--- src/rtl/alu_drv.sv ---
// Request/response driver for an external ALU32: registers operands, holds them stable and
// captures Sum/Cout ALU_LAT+1 cycles after accept. Result checking is enabled by ALU_DRV_CHECK_EN.
module alu_drv #(
    parameter int unsigned ALU_LAT = 1
) (
    input  logic        clk,
    input  logic        rst,
    input  logic        req_valid,
    output logic        req_ready,
    input  logic [2:0]  req_sel,
    input  logic [31:0] req_a,
    input  logic [31:0] req_b,
    input  logic        req_cin,
    input  logic [31:0] req_exp_sum,
    input  logic        req_exp_cout,
    output logic [2:0]  alu_sel,
    output logic [31:0] alu_a,
    output logic [31:0] alu_b,
    output logic        alu_cin,
    input  logic [31:0] alu_sum,
    input  logic        alu_cout,
    output logic        rsp_valid,
    input  logic        rsp_ready,
    output logic [31:0] rsp_sum,
    output logic        rsp_cout,
    output logic        rsp_mismatch,
    output logic [15:0] err_count,
    output logic        busy
);

    typedef enum logic [1:0] {IDLE, HOLD, RESP} state_t;

    // The counter value seen on the capture edge equals ALU_LAT (it starts at 0 on the first HOLD cycle).
    localparam logic [2:0] LAT_LAST = 3'(ALU_LAT);

    state_t      state_q, state_d;
    logic [2:0]  cnt_q, cnt_d;
    logic [2:0]  sel_q, sel_d;
    logic [31:0] a_q, a_d;
    logic [31:0] b_q, b_d;
    logic        cin_q, cin_d;
    logic [31:0] sum_q, sum_d;
    logic        cout_q, cout_d;
    logic        accept;
    logic        capture;

    assign accept  = (state_q == IDLE) && req_valid;
    assign capture = (state_q == HOLD) && (cnt_q == LAT_LAST);

    // NOTE: every next-state signal is given its hold value first, so no path can infer a latch.
    always_comb begin
        state_d = state_q;
        cnt_d   = cnt_q;
        sel_d   = sel_q;
        a_d     = a_q;
        b_d     = b_q;
        cin_d   = cin_q;
        sum_d   = sum_q;
        cout_d  = cout_q;
        unique case (state_q)
            IDLE: begin
                if (accept) begin
                    state_d = HOLD;
                    cnt_d   = 3'd0;
                    sel_d   = req_sel;
                    a_d     = req_a;
                    b_d     = req_b;
                    cin_d   = req_cin;
                end
            end
            HOLD: begin
                if (capture) begin
                    state_d = RESP;
                    sum_d   = alu_sum;
                    cout_d  = alu_cout;
                end else begin
                    cnt_d = cnt_q + 3'd1;
                end
            end
            RESP: begin
                if (rsp_ready) begin
                    state_d = IDLE;
                end
            end
            default: state_d = IDLE;
        endcase
    end

    // NOTE: state updates use non-blocking assignments; reset is synchronous and wins over every other event.
    always_ff @(posedge clk) begin
        if (rst) begin
            state_q <= IDLE;
            cnt_q   <= 3'd0;
            sel_q   <= 3'd0;
            a_q     <= 32'd0;
            b_q     <= 32'd0;
            cin_q   <= 1'b0;
            sum_q   <= 32'd0;
            cout_q  <= 1'b0;
        end else begin
            state_q <= state_d;
            cnt_q   <= cnt_d;
            sel_q   <= sel_d;
            a_q     <= a_d;
            b_q     <= b_d;
            cin_q   <= cin_d;
            sum_q   <= sum_d;
            cout_q  <= cout_d;
        end
    end

    assign req_ready = (state_q == IDLE);
    assign rsp_valid = (state_q == RESP);
    assign busy      = (state_q != IDLE);
    assign alu_sel   = sel_q;
    assign alu_a     = a_q;
    assign alu_b     = b_q;
    assign alu_cin   = cin_q;
    assign rsp_sum   = sum_q;
    assign rsp_cout  = cout_q;

`ifdef ALU_DRV_CHECK_EN
    logic [31:0] exp_sum_q, exp_sum_d;
    logic        exp_cout_q, exp_cout_d;
    logic        mis_q, mis_d;
    logic [15:0] err_q, err_d;
    logic        diff;

    assign diff = (alu_sum != exp_sum_q) || (alu_cout != exp_cout_q);

    always_comb begin
        exp_sum_d  = exp_sum_q;
        exp_cout_d = exp_cout_q;
        mis_d      = mis_q;
        err_d      = err_q;
        if (accept) begin
            exp_sum_d  = req_exp_sum;
            exp_cout_d = req_exp_cout;
        end
        if (capture) begin
            mis_d = diff;
            if (diff && (err_q != 16'hFFFF)) begin
                err_d = err_q + 16'd1;
            end
        end
    end

    always_ff @(posedge clk) begin
        if (rst) begin
            exp_sum_q  <= 32'd0;
            exp_cout_q <= 1'b0;
            mis_q      <= 1'b0;
            err_q      <= 16'd0;
        end else begin
            exp_sum_q  <= exp_sum_d;
            exp_cout_q <= exp_cout_d;
            mis_q      <= mis_d;
            err_q      <= err_d;
        end
    end

    assign rsp_mismatch = mis_q;
    assign err_count    = err_q;
`else
    // Expected values are not consumed when checking is compiled out.
    logic unused_exp;
    assign unused_exp   = ^{req_exp_sum, req_exp_cout};
    assign rsp_mismatch = 1'b0;
    assign err_count    = 16'd0;
`endif

endmodule

--- config.mk ---
export PLATFORM = asap7
export DESIGN_NAME = alu_drv
export DESIGN_NICKNAME = d
export VERILOG_FILES = /design/src/rtl/alu_drv.sv
export SDC_FILE = /design/constraint.sdc
export NUM_CORES = 1
export LEC_CHECK = 0
export ABC_AREA = 1
export BUFFER_PORTS_ARGS = -buffer_cell BUFx3_ASAP7_75t_R
export CAP_MARGIN = 20
export CORE_MARGIN = 2.5
export CORE_UTILIZATION = 44
export CORNER = BC
export DETAILED_ROUTE_END_ITERATION = 10
export MAX_ROUTING_LAYER = M5
export PLACE_DENSITY = 0.83
export RECOVER_POWER = 50
export SYNTH_ARGS = -nofsm -noshare
export SYNTH_HDL_FRONTEND = slang
export SYNTH_SLANG_ARGS = --single-unit
--- constraint.sdc ---
# times in ps, capacitances in fF
create_clock -name clk -period 140 [get_ports clk]
set_input_delay 28 -clock clk [delete_from_list [all_inputs] [get_ports clk]]
set_output_delay 28 -clock clk [all_outputs]
set_load 2 [all_outputs]
--- asap7_excerpts/config.mk ---
# Some lines of asap7/config.mk
# The design's config.mk overrides what is set with ?=.
export DONT_USE_CELLS          = *x1p*_ASAP7* *xp*_ASAP7*
export DONT_USE_CELLS          += SDF* ICG*
export IO_PLACER_H             ?= M4
export IO_PLACER_V             ?= M5
export MIN_ROUTING_LAYER       ?= M2
export MIN_CLK_ROUTING_LAYER   ?= M4
export MAX_ROUTING_LAYER       ?= M7
--- asap7_excerpts/tech.lef ---
# Some lines of asap7/lef/asap7_tech_1x_201209.lef
LAYER M2
  TYPE ROUTING ;
  DIRECTION HORIZONTAL ;
  WIDTH 0.018 ;
  PITCH 0.045 0.036 ;
END M2
LAYER M3
  TYPE ROUTING ;
  DIRECTION VERTICAL ;
  PITCH 0.036 ;
  WIDTH 0.018 ;
END M3
LAYER M4
  TYPE ROUTING ;
  DIRECTION HORIZONTAL ;
  PITCH 0.048 ;
  WIDTH 0.024 ;
END M4
LAYER M5
  TYPE ROUTING ;
  DIRECTION VERTICAL ;
  PITCH 0.048 ;
  WIDTH 0.024 ;
END M5
LAYER M6
  TYPE ROUTING ;
  DIRECTION HORIZONTAL ;
  PITCH 0.064 ;
  WIDTH 0.032 ;
END M6
LAYER M7
  TYPE ROUTING ;
  DIRECTION VERTICAL ;
  PITCH 0.064 ;
  WIDTH 0.032 ;
  TYPE ROUTING ;
  DIRECTION VERTICAL ;
END M7
# Some lines of asap7/lef/asap7sc7p5t_28_R_1x_220121a.lef
SITE asap7sc7p5t
  CLASS CORE ;
  SIZE 0.054 BY 0.270 ;
END asap7sc7p5t
--- asap7_excerpts/setRC.tcl ---
# Some lines of asap7/setRC.tcl
# kohm/um and fF/um, for estimates until the routed wires are extracted.
set_layer_rc -layer M2 -resistance 4.62311E-02 -capacitance 1.84542E-01
set_layer_rc -layer M3 -resistance 3.63251E-02 -capacitance 1.53955E-01
set_layer_rc -layer M4 -resistance 2.03083E-02 -capacitance 1.89434E-01
set_layer_rc -layer M5 -resistance 1.93005E-02 -capacitance 1.71593E-01
set_layer_rc -layer M6 -resistance 1.18619E-02 -capacitance 1.76146E-01
set_layer_rc -layer M7 -resistance 1.25311E-02 -capacitance 1.47030E-01
set_wire_rc -signal -resistance 3.23151E-02 -capacitance 1.73323E-01
set_wire_rc -clock -resistance 5.13971E-02 -capacitance 1.44549E-01
--- asap7_excerpts/cells.lib ---
/* Excerpt of the cell library that the flow read, with its values unchanged. It holds, for a
   selection of cell families, the type with the most instances after synthesis (run 1). Some cells
   of the worst setup path after layout (run 1) are included. Delay tables are given for some arcs
   of that path, cut to the rows and columns near its slews and loads. All files have the units and
   conditions of the first. Everything else is left out. */
/* asap7/lib/NLDM/asap7sc7p5t_AO_RVT_FF_nldm_211120.lib.gz */
library (asap7sc7p5t_AO_RVT_FF_nldm_211120) {
  delay_model : table_lookup;
  capacitive_load_unit (1,ff);
  leakage_power_unit : "1pW";
  time_unit : "1ps";
  voltage_unit : "1V";
  nom_temperature : 0;
  nom_voltage : 0.77;
  operating_conditions (PVT_0P77V_0C) {
    process : 1;
    temperature : 0;
    voltage : 0.77;
  }
  cell (AOI21x1_ASAP7_75t_R) {
    area : 0.11664;
    leakage_power () {
      value : 80.7926;
    }
    pin (Y) {
      direction : output;
      function : "(!A1 * !B) + (!A2 * !B)";
    }
    pin (A1) {
      direction : input;
      capacitance : 1.23979;
    }
    pin (A2) {
      direction : input;
      capacitance : 1.08977;
    }
    pin (B) {
      direction : input;
      capacitance : 1.24162;
    }
  }
}
/* asap7/lib/NLDM/asap7sc7p5t_INVBUF_RVT_FF_nldm_220122.lib.gz */
library (asap7sc7p5t_INVBUF_RVT_FF_nldm_211120) {
  lu_table_template (delay_template_7x7_x1) {
    variable_1 : input_net_transition;
    variable_2 : total_output_net_capacitance;
  }
  cell (BUFx3_ASAP7_75t_R) {
    area : 0.08748;
    pin (Y) {
      direction : output;
      function : "A";
      timing () {
        related_pin : "A";
        timing_sense : positive_unate;
        timing_type : combinational;
        cell_fall (delay_template_7x7_x1) {
          index_1 ("5, 10, 20, 40");
          index_2 ("1.44, 2.88");
          values ( \
            "12.1753, 13.7857", \
            "13.7892, 15.4008", \
            "16.8735, 18.4813", \
            "21.4569, 23.1935" \
          );
        }
      }
    }
    pin (A) {
      direction : input;
      capacitance : 0.693513;
    }
  }
  cell (INVx1_ASAP7_75t_R) {
    area : 0.04374;
    leakage_power () {
      value : 32.6162;
    }
    pin (Y) {
      direction : output;
      function : "!A";
    }
    pin (A) {
      direction : input;
      capacitance : 0.683716;
    }
  }
  cell (INVx2_ASAP7_75t_R) {
    area : 0.05832;
    pin (Y) {
      direction : output;
      function : "!A";
      timing () {
        related_pin : "A";
        timing_sense : negative_unate;
        timing_type : combinational;
        cell_rise (delay_template_7x7_x1) {
          index_1 ("5, 10");
          index_2 ("1.44, 2.88");
          values ( \
            "4.89116, 6.83512", \
            "6.27745, 8.52927" \
          );
        }
      }
    }
    pin (A) {
      direction : input;
      capacitance : 1.32045;
    }
  }
}
/* asap7/lib/NLDM/asap7sc7p5t_SIMPLE_RVT_FF_nldm_211120.lib.gz */
library (asap7sc7p5t_SIMPLE_RVT_FF_nldm_250407) {
  lu_table_template (delay_template_7x7) {
    variable_1 : input_net_transition;
    variable_2 : total_output_net_capacitance;
  }
  cell (NOR2x1_ASAP7_75t_R) {
    area : 0.08748;
    pin (Y) {
      direction : output;
      function : "(!A * !B)";
      timing () {
        related_pin : "B";
        timing_sense : negative_unate;
        timing_type : combinational;
        cell_fall (delay_template_7x7) {
          index_1 ("5, 10");
          index_2 ("1.44, 2.88, 5.76");
          values ( \
            "7.58798, 11.061, 17.8188", \
            "9.07232, 12.5792, 19.3799" \
          );
        }
      }
    }
    pin (A) {
      direction : input;
      capacitance : 1.08944;
    }
    pin (B) {
      direction : input;
      capacitance : 1.10419;
    }
  }
}
/* asap7/lib/NLDM/asap7sc7p5t_SEQ_RVT_FF_nldm_220123.lib */
library (asap7sc7p5t_SEQ_RVT_FF_nldm_220123) {
  lu_table_template (delay_template_7x7) {
    variable_1 : input_net_transition;
    variable_2 : total_output_net_capacitance;
  }
  cell (DFFHQNx1_ASAP7_75t_R) {
    area : 0.2916;
    leakage_power () {
      value : 150.698;
    }
    pin (QN) {
      direction : output;
      function : "IQN";
      timing () {
        related_pin : "CLK";
        timing_sense : non_unate;
        timing_type : rising_edge;
        cell_fall (delay_template_7x7) {
          index_1 ("20, 40");
          index_2 ("0.72, 1.44, 2.88");
          values ( \
            "36.461, 40.0331, 45.8049", \
            "40.3932, 43.9543, 49.7248" \
          );
        }
      }
    }
    pin (CLK) {
      direction : input;
      capacitance : 0.52201;
    }
    pin (D) {
      direction : input;
      capacitance : 0.62135;
    }
    ff (IQN,IQNN) {
      clocked_on : "CLK";
      next_state : "!D";
    }
  }
}
### Word level (Yosys, flattened, before mapping)

Index checks and enable logic that the tools add are counted.
Widths: inputs -> output; s select.

* register bits after elaboration: 106
* input bits: 138
* output and inout port bits: 121
* logic and storage cells: 32

* add/subtract/negate cells: 1
* equal/unequal tests: 7
* muxes and demuxes: 7
* reduce and logical (&&, ||, !) cells: 9

Operators with widths (count)
* $mux 2: 3
* $mux 3: 2
* $pmux 2 s3: 1
* $pmux 3 s2: 1
* $reduce_and 3->1: 2
* $ne 2x1->1 const B: 2
* $ne 2x2->1 const B: 2
* $reduce_and 2->1: 2
* $reduce_bool 2->1: 2
* $add 3x1->3 const B: 1
* $eq 3x1->1 const B: 1
* $eq 2x1->1 const B: 1
* $eq 2x2->1 const B: 1
* $logic_and 1x1->1: 2
* $logic_not 2->1: 1

### Depth between registers and ports, before layout

Gate-level depths: netlist (run 1).

* depth after elaboration: 4
* gate-level depth with buffers: 8
* gate-level depth less buffers: 5

### Worst setup path before layout (run 1)

No wires, ideal clock.

* path type: reg-to-reg
* start: reg state_q[1]
* end: reg sum_q[10] (netlist: rsp_sum[10])
* setup time: 15.3 ps
* data arrival time: 141.6 ps
* required time: 124.7 ps
* slack: -17.0 ps
* stages on the path, launching flop included: 8
* buffers on the path: 2
* clock period less this slack: 157.0 ps
* cells stage by stage: DFFHQNx1 INVx2 NOR2x2 NAND2x2 BUFx12f BUFx12f OAI21x1 NOR2x2

* word-level cells in the longest chain between the ends: 3

RTL lines
* from (decl): line 36 `state_t state_q, state_d;`
* from (signal assigned): line 101 `state_q <= state_d;`
* $eq 2x1->1 (*): line 48, 60
* $logic_and 1x1->1: line 48 `assign capture = (state_q == HOLD) && (cnt_q == LAT_LAST);`
* $reduce_and 2->1 (no line) (*)
* to (signal assigned): line 107 `sum_q <= sum_d;`
* to (decl): line 42 `logic [31:0] sum_q, sum_d;`

Every way passes the cells marked *; elsewhere a longest branch is shown, timed or not.
A chain may end at the register's enable or synchronous reset.

### Worst setup path after layout (run 1)

* start: reg state_q[0]
* end: out rsp_valid

* word-level cells in the longest chain between the ends: 1

RTL lines
* $eq 2x2->1: line 113 `assign rsp_valid = (state_q == RESP);`
* to (decl): line 22 `output logic rsp_valid,`

Every way passes these cells.

### The excerpt's cells in the synthesized netlist (run 1)

Cells by type
* INVx1: count 175, total area 7.654 um^2
* DFFHQNx1: count 106, total area 30.910 um^2
* AOI21x1: count 75, total area 8.748 um^2
* BUFx3: count 8, total area 0.700 um^2
* NOR2x1: count 6, total area 0.525 um^2
* INVx2: count 3, total area 0.175 um^2
* types not in the excerpt (15): count 226, total area 23.561 um^2
* all cells: count 599, total area 72.273 um^2

### Cell delays on the worst setup path of the routed design (run 1)

With extracted wires. A load is pins plus wire; the timer also models wire resistance, so a delay can differ from the table's value at that load.

* path type: reg-to-output
* clock arrival at the launching flip-flop: 50.4 ps

Arcs
* DFFHQNx1: arc CLK->QN, edge in and out rise->fall, wire delay to the input 0.0 ps, input transition 25.1 ps, fanout 2, output load 2.58 fF, cell delay 45.5 ps
* BUFx3: arc A->Y, edge in and out fall->fall, wire delay to the input 0.3 ps, input transition 23.7 ps, fanout 2, output load 2.84 fF, cell delay 19.2 ps
* INVx2: arc A->Y, edge in and out fall->rise, wire delay to the input 0.2 ps, input transition 8.7 ps, fanout 2, output load 2.11 fF, cell delay 6.9 ps
* NOR2x1: arc B->Y, edge in and out rise->fall, wire delay to the input 0.1 ps, input transition 8.7 ps, fanout 2, output load 1.58 fF, cell delay 9.0 ps
* BUFx3: arc A->Y, edge in and out fall->fall, wire delay to the input 0.1 ps, input transition 12.4 ps, fanout 1, output load 2.64 fF, cell delay 15.6 ps

* data arrival time: 147.8 ps
* required time: 112.0 ps
* slack: -35.8 ps

==> summary.md, run 1 <==
| Metric | Value |
|---|---|
| CP startpoint kind | `flip-flop` |
| Clk_skew | `4.051 ps` |
| Ys async rst share | `0%` |
| Global route total overflow | `0` |
| Most common cell in the synthesized netlist | `INVx1` |
| Num CTS Buffers | `9` |
| Data arrival time of the worst path | `148 ps` |
| Synthesis-stage register bit count | `106` |
| Share of cells above drive strength 1 | `55.15%` |
| Most used DFF post-synth | `DFFHQNx1` |
| Worst r2r path cells | `7` |
| Clk sinks | `106` |
| Status | `finished with violations` |
| Pre-CTS setup slack | `-10.97 ps` |
| Post-Synthesis Cell Area | `72.27 um2` |
| PwrDens | `25590 nW/um2` |
| RePlAce Congestion | `0.5897` |
| DIE HEIGHT | `17.82 um` |
| Synth top area cells | `DFFHQNx1, AOI21x1, INVx1, AO21x1, NOR2x2` |
| FP Rows | `46` |
| RSZ-0062 raised after global routing | `true` |
| WL/cell | `2.189 um` |
| Routed wl M4 | `366 um` |
| Post-synth top area cell | `DFFHQNx1` |
| Vias | `6813` |
| Crit-path max FO | `2` |
| Clock Tree Buf Depth | `2` |
| Worst setup EP type | `output pin` |
| Failing checks | `negative setup slack` |
| DR iter-0 viols | `114` |
| Mean post-synth cell area | `0.1207 um2` |
| H-Tree Level Count | `3` |
| Port buffer count | `208` |
| Routed wire length | `2583 um` |
| Sequential cell area fraction in the yosys report | `42.77%` |
| Area growth, synth to finish | `67.86%` |
| Final min period | `175.8 ps` |
| Total Power | `3.105 mW` |
| P_leak | `82.23 nW` |
| Vias per cell | `5.774` |
| Antenna viol nets, final | `0` |
| Fin crit share | `125.6%` |
| Fin area | `121.3 um2` |
| Netlist cell types | `21` |
| Share of the synthesized area in the top cell type | `42.77%` |
| Antenna Cells | `0` |
| Maximum clock frequency | `5688 MHz` |
| Worst vdd ir | `0.01518 V` |
| Die width | `17.82 um` |
| First-pass GRT wire length | `3676 um` |
| Top Metal Used | `M5` |
| Final hold violations | `0` |
| Vias in the first global route | `6675` |
| Worst-margin pin slew | `64.38 ps` |
| R2R Setup Slk | `-33 ps` |
| TritonRoute pass-1 iters | `4` |
| R2r startpoint | `state_q[1]` |
| MaxCap Viol Count | `0` |
| Skew-Pair Late Insertion Delay | `51 ps` |
| Syn Inst Count | `599` |
| Final #Nets | `1221` |
| Fill cell count | `544` |
| CTS root buffer | `BUFx4` |
| # IOs | `259` |
| Hold EP | `rsp_sum[12]` |
| Worst slew margin | `79.88%` |
| Core area | `158.3 um2` |
| Starting Density | `45.66%` |
| Worst hold path class | `in -> reg` |
| M3 WL | `1261 um` |
| Fin worst setup slack | `-35.82 ps` |
| Synth warn | `1` |
| DP HPWL | `1512 um` |
| Register Area | `30.91 um2` |
| Pins Over Slew Limit | `0` |
| Worst R2R End | `alu_b[10]` |
| Total GRT Usage | `11.87%` |
| Die area | `317.4 um2` |
| Setup Crit Path Kind | `reg -> out` |
| Clk slew on worst S/H paths | `25 ps` |
| CTS tree | `built` |
| Footprint of the multi-input gates | `30.62 um2` |
| Most frequent cells after synthesis | `INVx1, DFFHQNx1, AOI21x1, AO21x1, OAI21x1` |
| M2 WL | `823 um` |
| Largest net degree at the start of global routing | `57` |
| CP required | `112 ps` |
| Post-DP Area | `93.02 um2` |
| # DRC | `0` |
| Final setup fails | `210` |
| Hold Path Stages | `4` |
| Hold Startpoint | `alu_sum[12]` |
==> cells in the final DEF (no fill, tap or decap) <==
cell,count
AO21x1,68
INVx8,1
DFFHQNx1,106
INVx2,3
OA21x2,1
INVx6,2
BUFx4,9
NOR2x2,32
BUFx4f,2
OAI21x1,36
BUFx2,191
INVx3,1
INVx1,173
BUFx12f,11
BUFx6f,31
AND3x1,1
NAND3x1,1
CKINVDCx6p67,1
AND2x2,3
BUFx24,2
CKINVDCx5p33,2
AOI21x1,75
NAND2x1,5
AND2x4,31
BUFx3,270
AOI211x1,1
NAND2x2,4
NAND3x2,1
INVx5,2
TIELOx1,17
NOR2x1,5
==> per-stage QoR <==
step | cells | setup TNS [ps] | hold slack [ps] | util, %
final | 1180 | -3416 | 1.761 | 76.65
after global routing | 1180 | -4485 | 0.4902 | 76.65
after CTS | 1143 | -3035 | 0.2670 | 73.34
after detailed placement | 896 | -738.8 | 41.15 | 58.77
after global placement | 896 | -695.1 | 40.95 | 58.77
after floorplan | 615 | -1291 | 29.50 | -
==> layer usage <==
layer  global-route usage (%)  vias to the layer above
M1                          -                     2707
M2                      16.69                     3487
M3                      18.36                      497
M4                      5.932                      122
M5                      3.614                        0
M6                          -                        0
M7                          -                        -
==> worst max-delay path by stage <==
stage / start / cells after the start / to / slack, ps
global route: state_q[0] / 4 / rsp_valid / -42
finish: state_q[0] / 4 / rsp_valid / -36
detailed placement: state_q[1] / 5 / alu_cin / -11
CTS: state_q[1] / 4 / busy / -37
floorplan: state_q[1] / 7 / rsp_sum[10] / -15
global placement: state_q[1] / 5 / alu_cin / -11
==> cells by family after synthesis <==
kind of cell | synth area share, %
other | 0.06052
and+or+nand+nor | 12.95
DFF | 42.77
buffers and inverters | 17.69
AOI/OAI and AO/OA | 26.53
==> sequential cells by signal (all words and copies together) (netlist names) <==
signal,flops
rsp_sum,32
alu_a,32
alu_cin,1
cnt_q,3
state_q,2
alu_sel,3
rsp_cout,1
alu_b,32
==> worst max-delay path, stage by stage, from the launching register on <==
cell and delay, ps:
DFFHQNx1 45, BUFx3 19, INVx2 7, NOR2x1 9
BUFx3 16
==> repair_timing <==
action / CTS / global route
setup buffers: 28 / 35
gates resized for setup: 67 / 38
endpoints found under the hold margin: 102 / 4
setup endpoints to repair: 208 / 210
pin swaps: 46 / 50
hold buffers: 186 / 4
cloned: 17 / 1
==> cell type report <==
type                            instances  area share, %
Clock inverter                          6          1.130
Multi-Input combinational cell        264          25.24
Tap cell                               92          2.211
Clock buffer                           10          1.118
Tie cell                               17         0.6129
Inverter                              178          6.526
Timing Repair Buffer                  506          37.60
Timing Repair inverter                  1        0.08412
Sequential cell                       106          25.48
==> where the power goes <==
group	leakage, nW	switching (mW)	total [mW]	internal (mW)
sequential	17.2	0.0542	1.31	1.25
clock	1.77	0.463	0.761	0.298
combinational	63.3	0.465	1.04	0.571
total	82.2	0.982	3.11	2.12
Note: power is estimated with default switching activity, not from simulation.
==> inputs of run 2 (changes only) <==
CORE_UTILIZATION = 45   (was 44)
CTS_BUF_LIST = BUFx8_ASAP7_75t_R   (was default)
PLACE_DENSITY = 0.85   (was 0.83)
==> run 2 against run 1 <==
Compared with the run above: the flow still finishes with violations (negative setup slack); count of clock-buffer cells in the layout shrank 1; final cell count shrank 9.3%; clock skew shrank 1.8 ps; worst hold slack gained 0.30 ps; power shrank 2.1%; global-route usage shrank 0.60 points; maximum frequency grew 6.8%; utilization shrank 4.1 points; critical endpoint is now cnt_q[1]; largest cell class unchanged; highest routed layer unchanged.
==> summary.md, run 2 (synthesis gave the netlist of run 1 again) <==
| Metric | Value |
|---|---|
| Status | `finished with violations` |
| Failing checks | `negative setup slack` |
| Maximum clock frequency | `6076 MHz (+6.8%)` |
| P_leak | `76.89 nW (-6.5%)` |
| Global route total overflow | `0 (unchanged)` |
| First-pass GRT wire length | `3410 um (-7.2%)` |
| CP startpoint kind | `flip-flop` |
| Clk slew on worst S/H paths | `15 ps (-10 ps)` |
| # IOs | `259 (unchanged)` |
| Finished Layout Cells | `1070 (-9.3%)` |
| Core area | `156.3 um2 (-1.3%)` |
| Final setup fails | `108 (-49%)` |
| Antenna Cells | `0 (unchanged)` |
| Final #Nets | `1111 (-9.0%)` |
| Most common cell after layout, fill and taps aside | `BUFx3` |
| R2r startpoint | `state_q[1]` |
| Skew-Pair Late Insertion Delay | `43 ps (-9 ps)` |
| Most frequent cells in the layout | `BUFx3, INVx1, DFFHQNx1` |
| # DRC | `0 (unchanged)` |
| Vias | `6183 (-9.2%)` |
| Fin worst setup slack | `-24.58 ps (+11.24 ps)` |
| Crit-path max FO | `6 (+4)` |
| Worst hold path class | `in -> reg` |
| M3 WL | `1082 um (-14%)` |
| Pre-CTS setup slack | `-14.43 ps (-3.461 ps)` |
| M2 WL | `772 um (-6.2%)` |
| Routed wire length | `2308 um (-11%)` |
| Routed wl M4 | `334 um (-8.7%)` |
| Fin crit share | `117.6% (-8.0 points)` |
| Post-route setup TNS | `-2035 ps (+1381 ps)` |
| DR iter-0 viols | `79 (-31%)` |
| WL/cell | `2.157 um (-1.5%)` |
| Vias in the first global route | `6006 (-10%)` |
| CP required | `172 ps (+60 ps)` |
| Worst vdd ir | `0.009299 V (-39%)` |
| Worst-margin pin slew | `46.32 ps (-18.06 ps)` |
| Pins Over Slew Limit | `0 (unchanged)` |
| CTS root buffer | `BUFx8` |
| Largest net degree at the start of global routing | `26 (-54%)` |
| Total GRT Usage | `11.27% (-0.60 points)` |
| Post-DP Area | `92.87 um2 (-0.16%)` |
| H-Tree Level Count | `3 (unchanged)` |
| Hold Startpoint | `rst` |
| Worst slew margin | `85.52% (+5.6 points)` |
| Total Power | `3.040 mW (-2.1%)` |
| CTS tree | `built` |
| PwrDens | `26820 nW/um2 (+4.8%)` |
| TritonRoute pass-1 iters | `4 (unchanged)` |
| Clk_skew | `2.235 ps (-1.816 ps)` |
| MaxCap Viol Count | `0 (unchanged)` |
| Placed cells | `897 (+0.11%)` |
| Share of cells above drive strength 1 | `50.00% (-5.1 points)` |
| DP HPWL | `1542 um (+2.0%)` |
| Final min period | `164.6 ps (-11.24 ps)` |
| Fill cell count | `613 (+13%)` |
| Worst setup EP type | `flip-flop` |
| RePlAce Congestion | `0.5689 (-3.5%)` |
| DIE HEIGHT | `17.67 um (-0.80%)` |
| Port buffer count | `208 (unchanged)` |
| Final hold violations | `0 (unchanged)` |
| Starting Density | `46.25% (+0.59 points)` |
| Antenna viol nets, final | `0 (unchanged)` |
| Crit. Startpoint | `state_q[1]` |
| Fin area | `113.3 um2 (-6.6%)` |
| Clock Tree Buf Depth | `2 (unchanged)` |
| Vias per cell | `5.779 (about the same)` |
| Setup Crit Path Kind | `reg -> reg` |
| Data arrival time of the worst path | `197 ps (+49 ps)` |
| Clk sinks | `106 (unchanged)` |
| FP Rows | `46 (unchanged)` |
| RSZ-0062 raised after global routing | `true` |
| Die width | `17.67 um (-0.80%)` |
| Die area | `312.3 um2 (-1.6%)` |
| Area growth, synth to finish | `56.81%` |
| Num CTS Buffers | `9 (unchanged)` |
## run 2: area by class of cell
class	count	area, um2	area share, %
Clock inverter	7	0.8602	0.7590
Inverter	178	7.917	6.986
Tie cell	17	0.7436	0.6561
Sequential cell	106	30.91	27.27
Timing Repair Buffer	394	37.63	33.20
Tap cell	92	2.683	2.367
Multi-Input combinational cell	265	30.76	27.15
Timing Repair inverter	2	0.2479	0.2187
Clock buffer	9	1.575	1.389
## run 2: critical path, cell delays in order, from the launching register on
cell and delay, ps:
DFFHQNx1 45, AND2x4 18, BUFx3 15, NAND2x2 14, BUFx6f 19, INVx8 8
BUFx12f 14, OAI21x1 8, AOI21x1 9
## run 2: path summary, 6_finish.rpt
check             cells past startpoint  slack, ps        to
setup / recovery                      8        -25  cnt_q[1]
hold / removal                        2          2  cnt_q[2]
setup reg to reg                      8        -25  cnt_q[1]
hold reg to reg                       2         45  alu_b[4]
## run 2: power breakdown
part	internal [mW]	total (mW)	switching [mW]
combinational	0.519	0.959	0.440
clock	0.328	0.767	0.440
sequential	1.26	1.31	0.0529
total	2.11	3.04	0.932
## run 2: metrics by stage
stage	hold slack [ps]	utilization [%]
2_1_floorplan	29.50	-
3_3_place_gp	40.84	59.43
3_5_place_dp	41.11	59.43
4_1_cts	0.03399	70.39
5_1_grt	0.5940	72.52
6_report	2.057	72.52
## run 2: repair_timing
| action | CTS | global route |
|---|---|---|
| setup buffers | 18 | 20 |
| endpoints found under the hold margin | 94 | 6 |
| setup endpoints to repair | 105 | 144 |
| pin swaps | 55 | 35 |
| hold buffers | 94 | 6 |
| gates resized for setup | 101 | 27 |
| cloned | 22 | 0 |
## run 2: per-layer routing
layer	vias up	global-route usage (%)	share of wire [%]
M7	-	-	0
M5	0	2.933	5.2
M1	2487	-	-
M6	0	-	0
M4	113	6.271	14
M2	3139	16.14	33
M3	444	17.09	47
==> inputs of run 3 (changes only) <==
ABC_AREA = default   (was 1)
CORE_UTILIZATION = 43   (was 45)
PLACE_DENSITY = 0.84   (was 0.85)
==> run 3 against run 2 <==
Compared with the run above: the run still ends with negative setup slack unresolved; via count shrank 14%; first-iteration DRC count increased to 2.7 times the previous value; area after synthesis fell by 13%; combinational power decreased by 15%; critical path depth fell by 1; synthesized cell count shrank 17%; worst hold slack worse by 0.25 ps; clock skew up 0.64 ps; sequential power hardly changed; register-to-register slack lost 13 ps; die area shrank 6.4%; critical endpoint is now rsp_sum[15]; largest power group unchanged.
==> summary.md, run 3 <==
| Metric | Value |
|---|---|
| Status | `finished with violations` |
| Largest net degree at the start of global routing | `35 (+35%)` |
| Post-Synthesis Cell Area | `62.91 um2 (-13%)` |
| Worst vdd ir | `0.01134 V (+22%)` |
| NetSw | `778.5 uW (-16%)` |
| Hold Path Stages | `2 (unchanged)` |
| Syn Inst Count | `495 (-17%)` |
| Most frequent cells in the layout | `BUFx3, INVx1, DFFHQNx1` |
| # DRC | `0 (unchanged)` |
| Post-synth top area cell | `DFFHQNx1` |
| Area growth, synth to finish | `44.87%` |
| Pre-CTS setup slack | `-21.88 ps (-7.446 ps)` |
| Starting Density | `43.98% (-2.3 points)` |
| Worst hold path class | `in -> reg` |
| First-pass GRT wire length | `2909 um (-15%)` |
| CP Cell Sequence | `BUFx3 -> INVx2 -> OR4x2 -> BUFx6f -> BUFx12f -> NAND2x1 -> OA211x2` |
| Total Power | `2.838 mW (-6.6%)` |
| Most common cell in the synthesized netlist | `INVx1` |
| Global route total overflow | `0 (unchanged)` |
| Maximum clock frequency | `5643 MHz (-7.1%)` |
| M3 WL | `895 um (-17%)` |
| Worst R2R End | `rsp_sum[15]` |
| CP delay by family, top | `buffers and inverters` |
| Failing checks | `negative setup slack` |
| Comb pwr share | `28.8% (-2.8 points)` |
| CTS tree | `built` |
| Worst-margin pin slew | `42.00 ps (-4.320 ps)` |
| Pins Over Slew Limit | `0 (unchanged)` |
| Synthesis-stage register bit count | `106 (unchanged)` |
| Fin crit share | `126.6% (+9.0 points)` |
| Post-DP Area | `82.84 um2 (-11%)` |
| Skew-Pair Late Insertion Delay | `42 ps (about the same)` |
| Ys async rst share | `0% (unchanged)` |
| Top Metal Used | `M5` |
| FP Rows | `44 (-4.3%)` |
| Hold Startpoint | `alu_sum[2]` |
| Routed wl M4 | `252 um (-25%)` |
| DP HPWL | `1528 um (-0.92%)` |
| CP required | `175 ps (+3 ps)` |
| Synth top area cells | `DFFHQNx1, OA211x2, AO21x1, INVx1, BUFx2` |
| Clk slew on worst S/H paths | `18 ps (+3 ps)` |
| CP startpoint kind | `flip-flop` |
| Vias in the first global route | `5110 (-15%)` |
| Final setup fails | `114 (+5.6%)` |
| Hold EP | `rsp_sum[2]` |
| Antenna viol nets, final | `0 (unchanged)` |
| Worst slew margin | `86.87% (+1.3 points)` |
| Sequential cell area fraction in the yosys report | `49.13% (+6.4 points)` |
| Worst r2r path cells | `7 (-1)` |
| Final min period | `177.2 ps (+12.63 ps)` |
| Crit. Startpoint | `state_q[1]` |
| Fin area | `91.14 um2 (-20%)` |
| P_leak | `61.75 nW (-20%)` |
| H-Tree Level Count | `3 (unchanged)` |
| Num CTS Buffers | `9 (unchanged)` |
| Data arrival time of the worst path | `212 ps (+15 ps)` |
| Most used DFF post-synth | `DFFHQNx1` |
| Switching share of total power | `27.43% (-3.2 points)` |
| CTS root buffer | `BUFx8` |
| Final #Nets | `869 (-22%)` |
| R2r startpoint | `state_q[1]` |
| # IOs | `259 (unchanged)` |
| Clk_skew | `2.873 ps (+0.6374 ps)` |
| DIE HEIGHT | `17.10 um (-3.3%)` |
| Synth warn | `1 (unchanged)` |
| Share of the synthesized area in the top cell type | `49.13% (+6.4 points)` |
| Fill cell count | `687 (+12%)` |
| Total GRT Usage | `10.59% (-0.68 points)` |
| Most frequent cells after synthesis | `INVx1, DFFHQNx1, OA211x2, AO21x1, BUFx2` |
| Setup Crit Path Kind | `reg -> reg` |
| Final hold violations | `0 (unchanged)` |
| MaxCap Viol Count | `0 (unchanged)` |
| Bufs and invs on worst path | `4 (unchanged)` |
| Mean post-synth cell area | `0.1271 um2 (+5.3%)` |
| Clock Tree Buf Depth | `2 (unchanged)` |
| Routed wire length | `2026 um (-12%)` |
| Most common cell after layout, fill and taps aside | `BUFx3` |
| Slowest library cell on the worst path | `DFFHQNx2` |
| Port buffer count | `208 (unchanged)` |
| Worst hold margin | `1.808 ps (-0.2493 ps)` |
| Netlist cell types | `19 (-9.5%)` |
| M2 WL | `645 um (-16%)` |
| DR iter-0 viols | `217 (+170%)` |
| Worst setup EP type | `flip-flop` |
| PwrDens | `31140 nW/um2 (+16%)` |
| Clk pwr share | `25.1% (about the same)` |
| Sequential share of power | `46.1% (+2.9 points)` |
| Core area | `143.1 um2 (-8.5%)` |
| RSZ-0062 raised after global routing | `true` |
| Crit-path max FO | `6 (unchanged)` |
| Die area | `292.2 um2 (-6.4%)` |
| Share of cells above drive strength 1 | `55.37% (+5.4 points)` |
| Slowest cell delay on critical path | `44 ps (about the same)` |
| WL/cell | `2.462 um (+14%)` |
| Vias | `5317 (-14%)` |
| Fin worst setup slack | `-37.21 ps (-12.63 ps)` |
| Die width | `17.10 um (-3.3%)` |
| Clk sinks | `106 (unchanged)` |
| RePlAce Congestion | `0.5872 (+3.2%)` |
| TritonRoute pass-1 iters | `4 (unchanged)` |
| Antenna Cells | `0 (unchanged)` |
| Internal | `2.059 mW (-2.3%)` |
| R2R Setup Slk | `-37 ps (-13 ps)` |
| Vias per cell | `6.461 (+12%)` |
==> run 3: cell types whose count changed in the layout (fill, tap and decap cells not counted), moves of 14 or more <==
cell	previous run	this run
AND2x4	31	2
AOI21x1	75	2
BUFx2	101	2
BUFx3	239	225
INVx1	174	105
NAND2x1	6	21
NOR2x2	33	0
OA211x2	0	102
OAI21x1	36	0
==> run 3: area by class of cell <==
class                   instances  area, um2  share of cell area, %
well taps                      88      2.566                  2.816
tie cells                      17     0.7436                 0.8159
multi-input cells             225      23.95                  26.28
flip-flops and latches        106      30.92                  33.93
clock inverters                 6     0.4228                 0.4639
repair buffers                265      26.20                  28.75
inverters                     107      4.753                  5.215
clock buffers                   9      1.575                  1.728
==> run 3: how the worst max path moves through the flow <==
stage	end	slack [ps]	cells past startpoint
2_1_floorplan	rsp_sum[10]	-18	5
3_3_place_gp	rsp_sum[15]	-19	5
3_5_place_dp	rsp_sum[15]	-22	5
4_1_cts	rsp_valid	-39	5
5_1_grt	rsp_sum[21]	-42	7
6_report	rsp_sum[15]	-37	7
==> run 3: worst register-to-register path: cells and delay by family (launching register included) <==
family | cells | stage delay [ps]
buffers and inverters | 4 | 58
and+or+nand+nor | 2 | 47
DFF | 1 | 44
AOI/OAI and AO/OA | 1 | 20
==> run 3: power groups by stage <==
| stage | sequential [mW] | clock, mW | combinational, mW |
|---|---|---|---|
| floorplan | 1.34 | 0 | 0.445 |
| global placement | 1.34 | 0 | 0.696 |
| finish | 1.31 | 0.712 | 0.818 |
| global route | 1.31 | 0.749 | 0.854 |
| detailed placement | 1.34 | 0 | 0.706 |
| CTS | 1.31 | 0.716 | 0.808 |
==> run 3: cells by family after synthesis <==
kind of cell | count (synthesis) | share of synthesized area, %
AO/OA/AOI/OAI | 176 | 29.39
AND/OR/NAND/NOR | 48 | 6.860
flip-flops | 106 | 49.13
other | 1 | 0.06952
buffers and inverters | 164 | 14.55
==> run 3: metal layers <==
layer	track usage (%)	up-vias
M1	-	2070
M4	4.280	170
M5	5.110	0
M6	-	0
M3	15.67	386
M7	-	-
M2	15.01	2691
==> run 3: metrics by stage <==
step / std cells / setup TNS (ps) / utilization [%]
finish: 823 / -2782 / 63.71
global placement: 775 / -1006 / 57.91
detailed placement: 775 / -1135 / 57.91
floorplan: 511 / -1005 / -
global route: 823 / -3362 / 63.71
CTS: 823 / -2680 / 62.86
==> run 3: timing repair <==
action	4_1_cts	5_1_grt
hold endpoints to repair	2	0
endpoints found under the setup margin	99	110
setup buffers	18	5
pin swaps	19	9
cloned	15	1
hold buffers	1	0
resized for setup	57	31
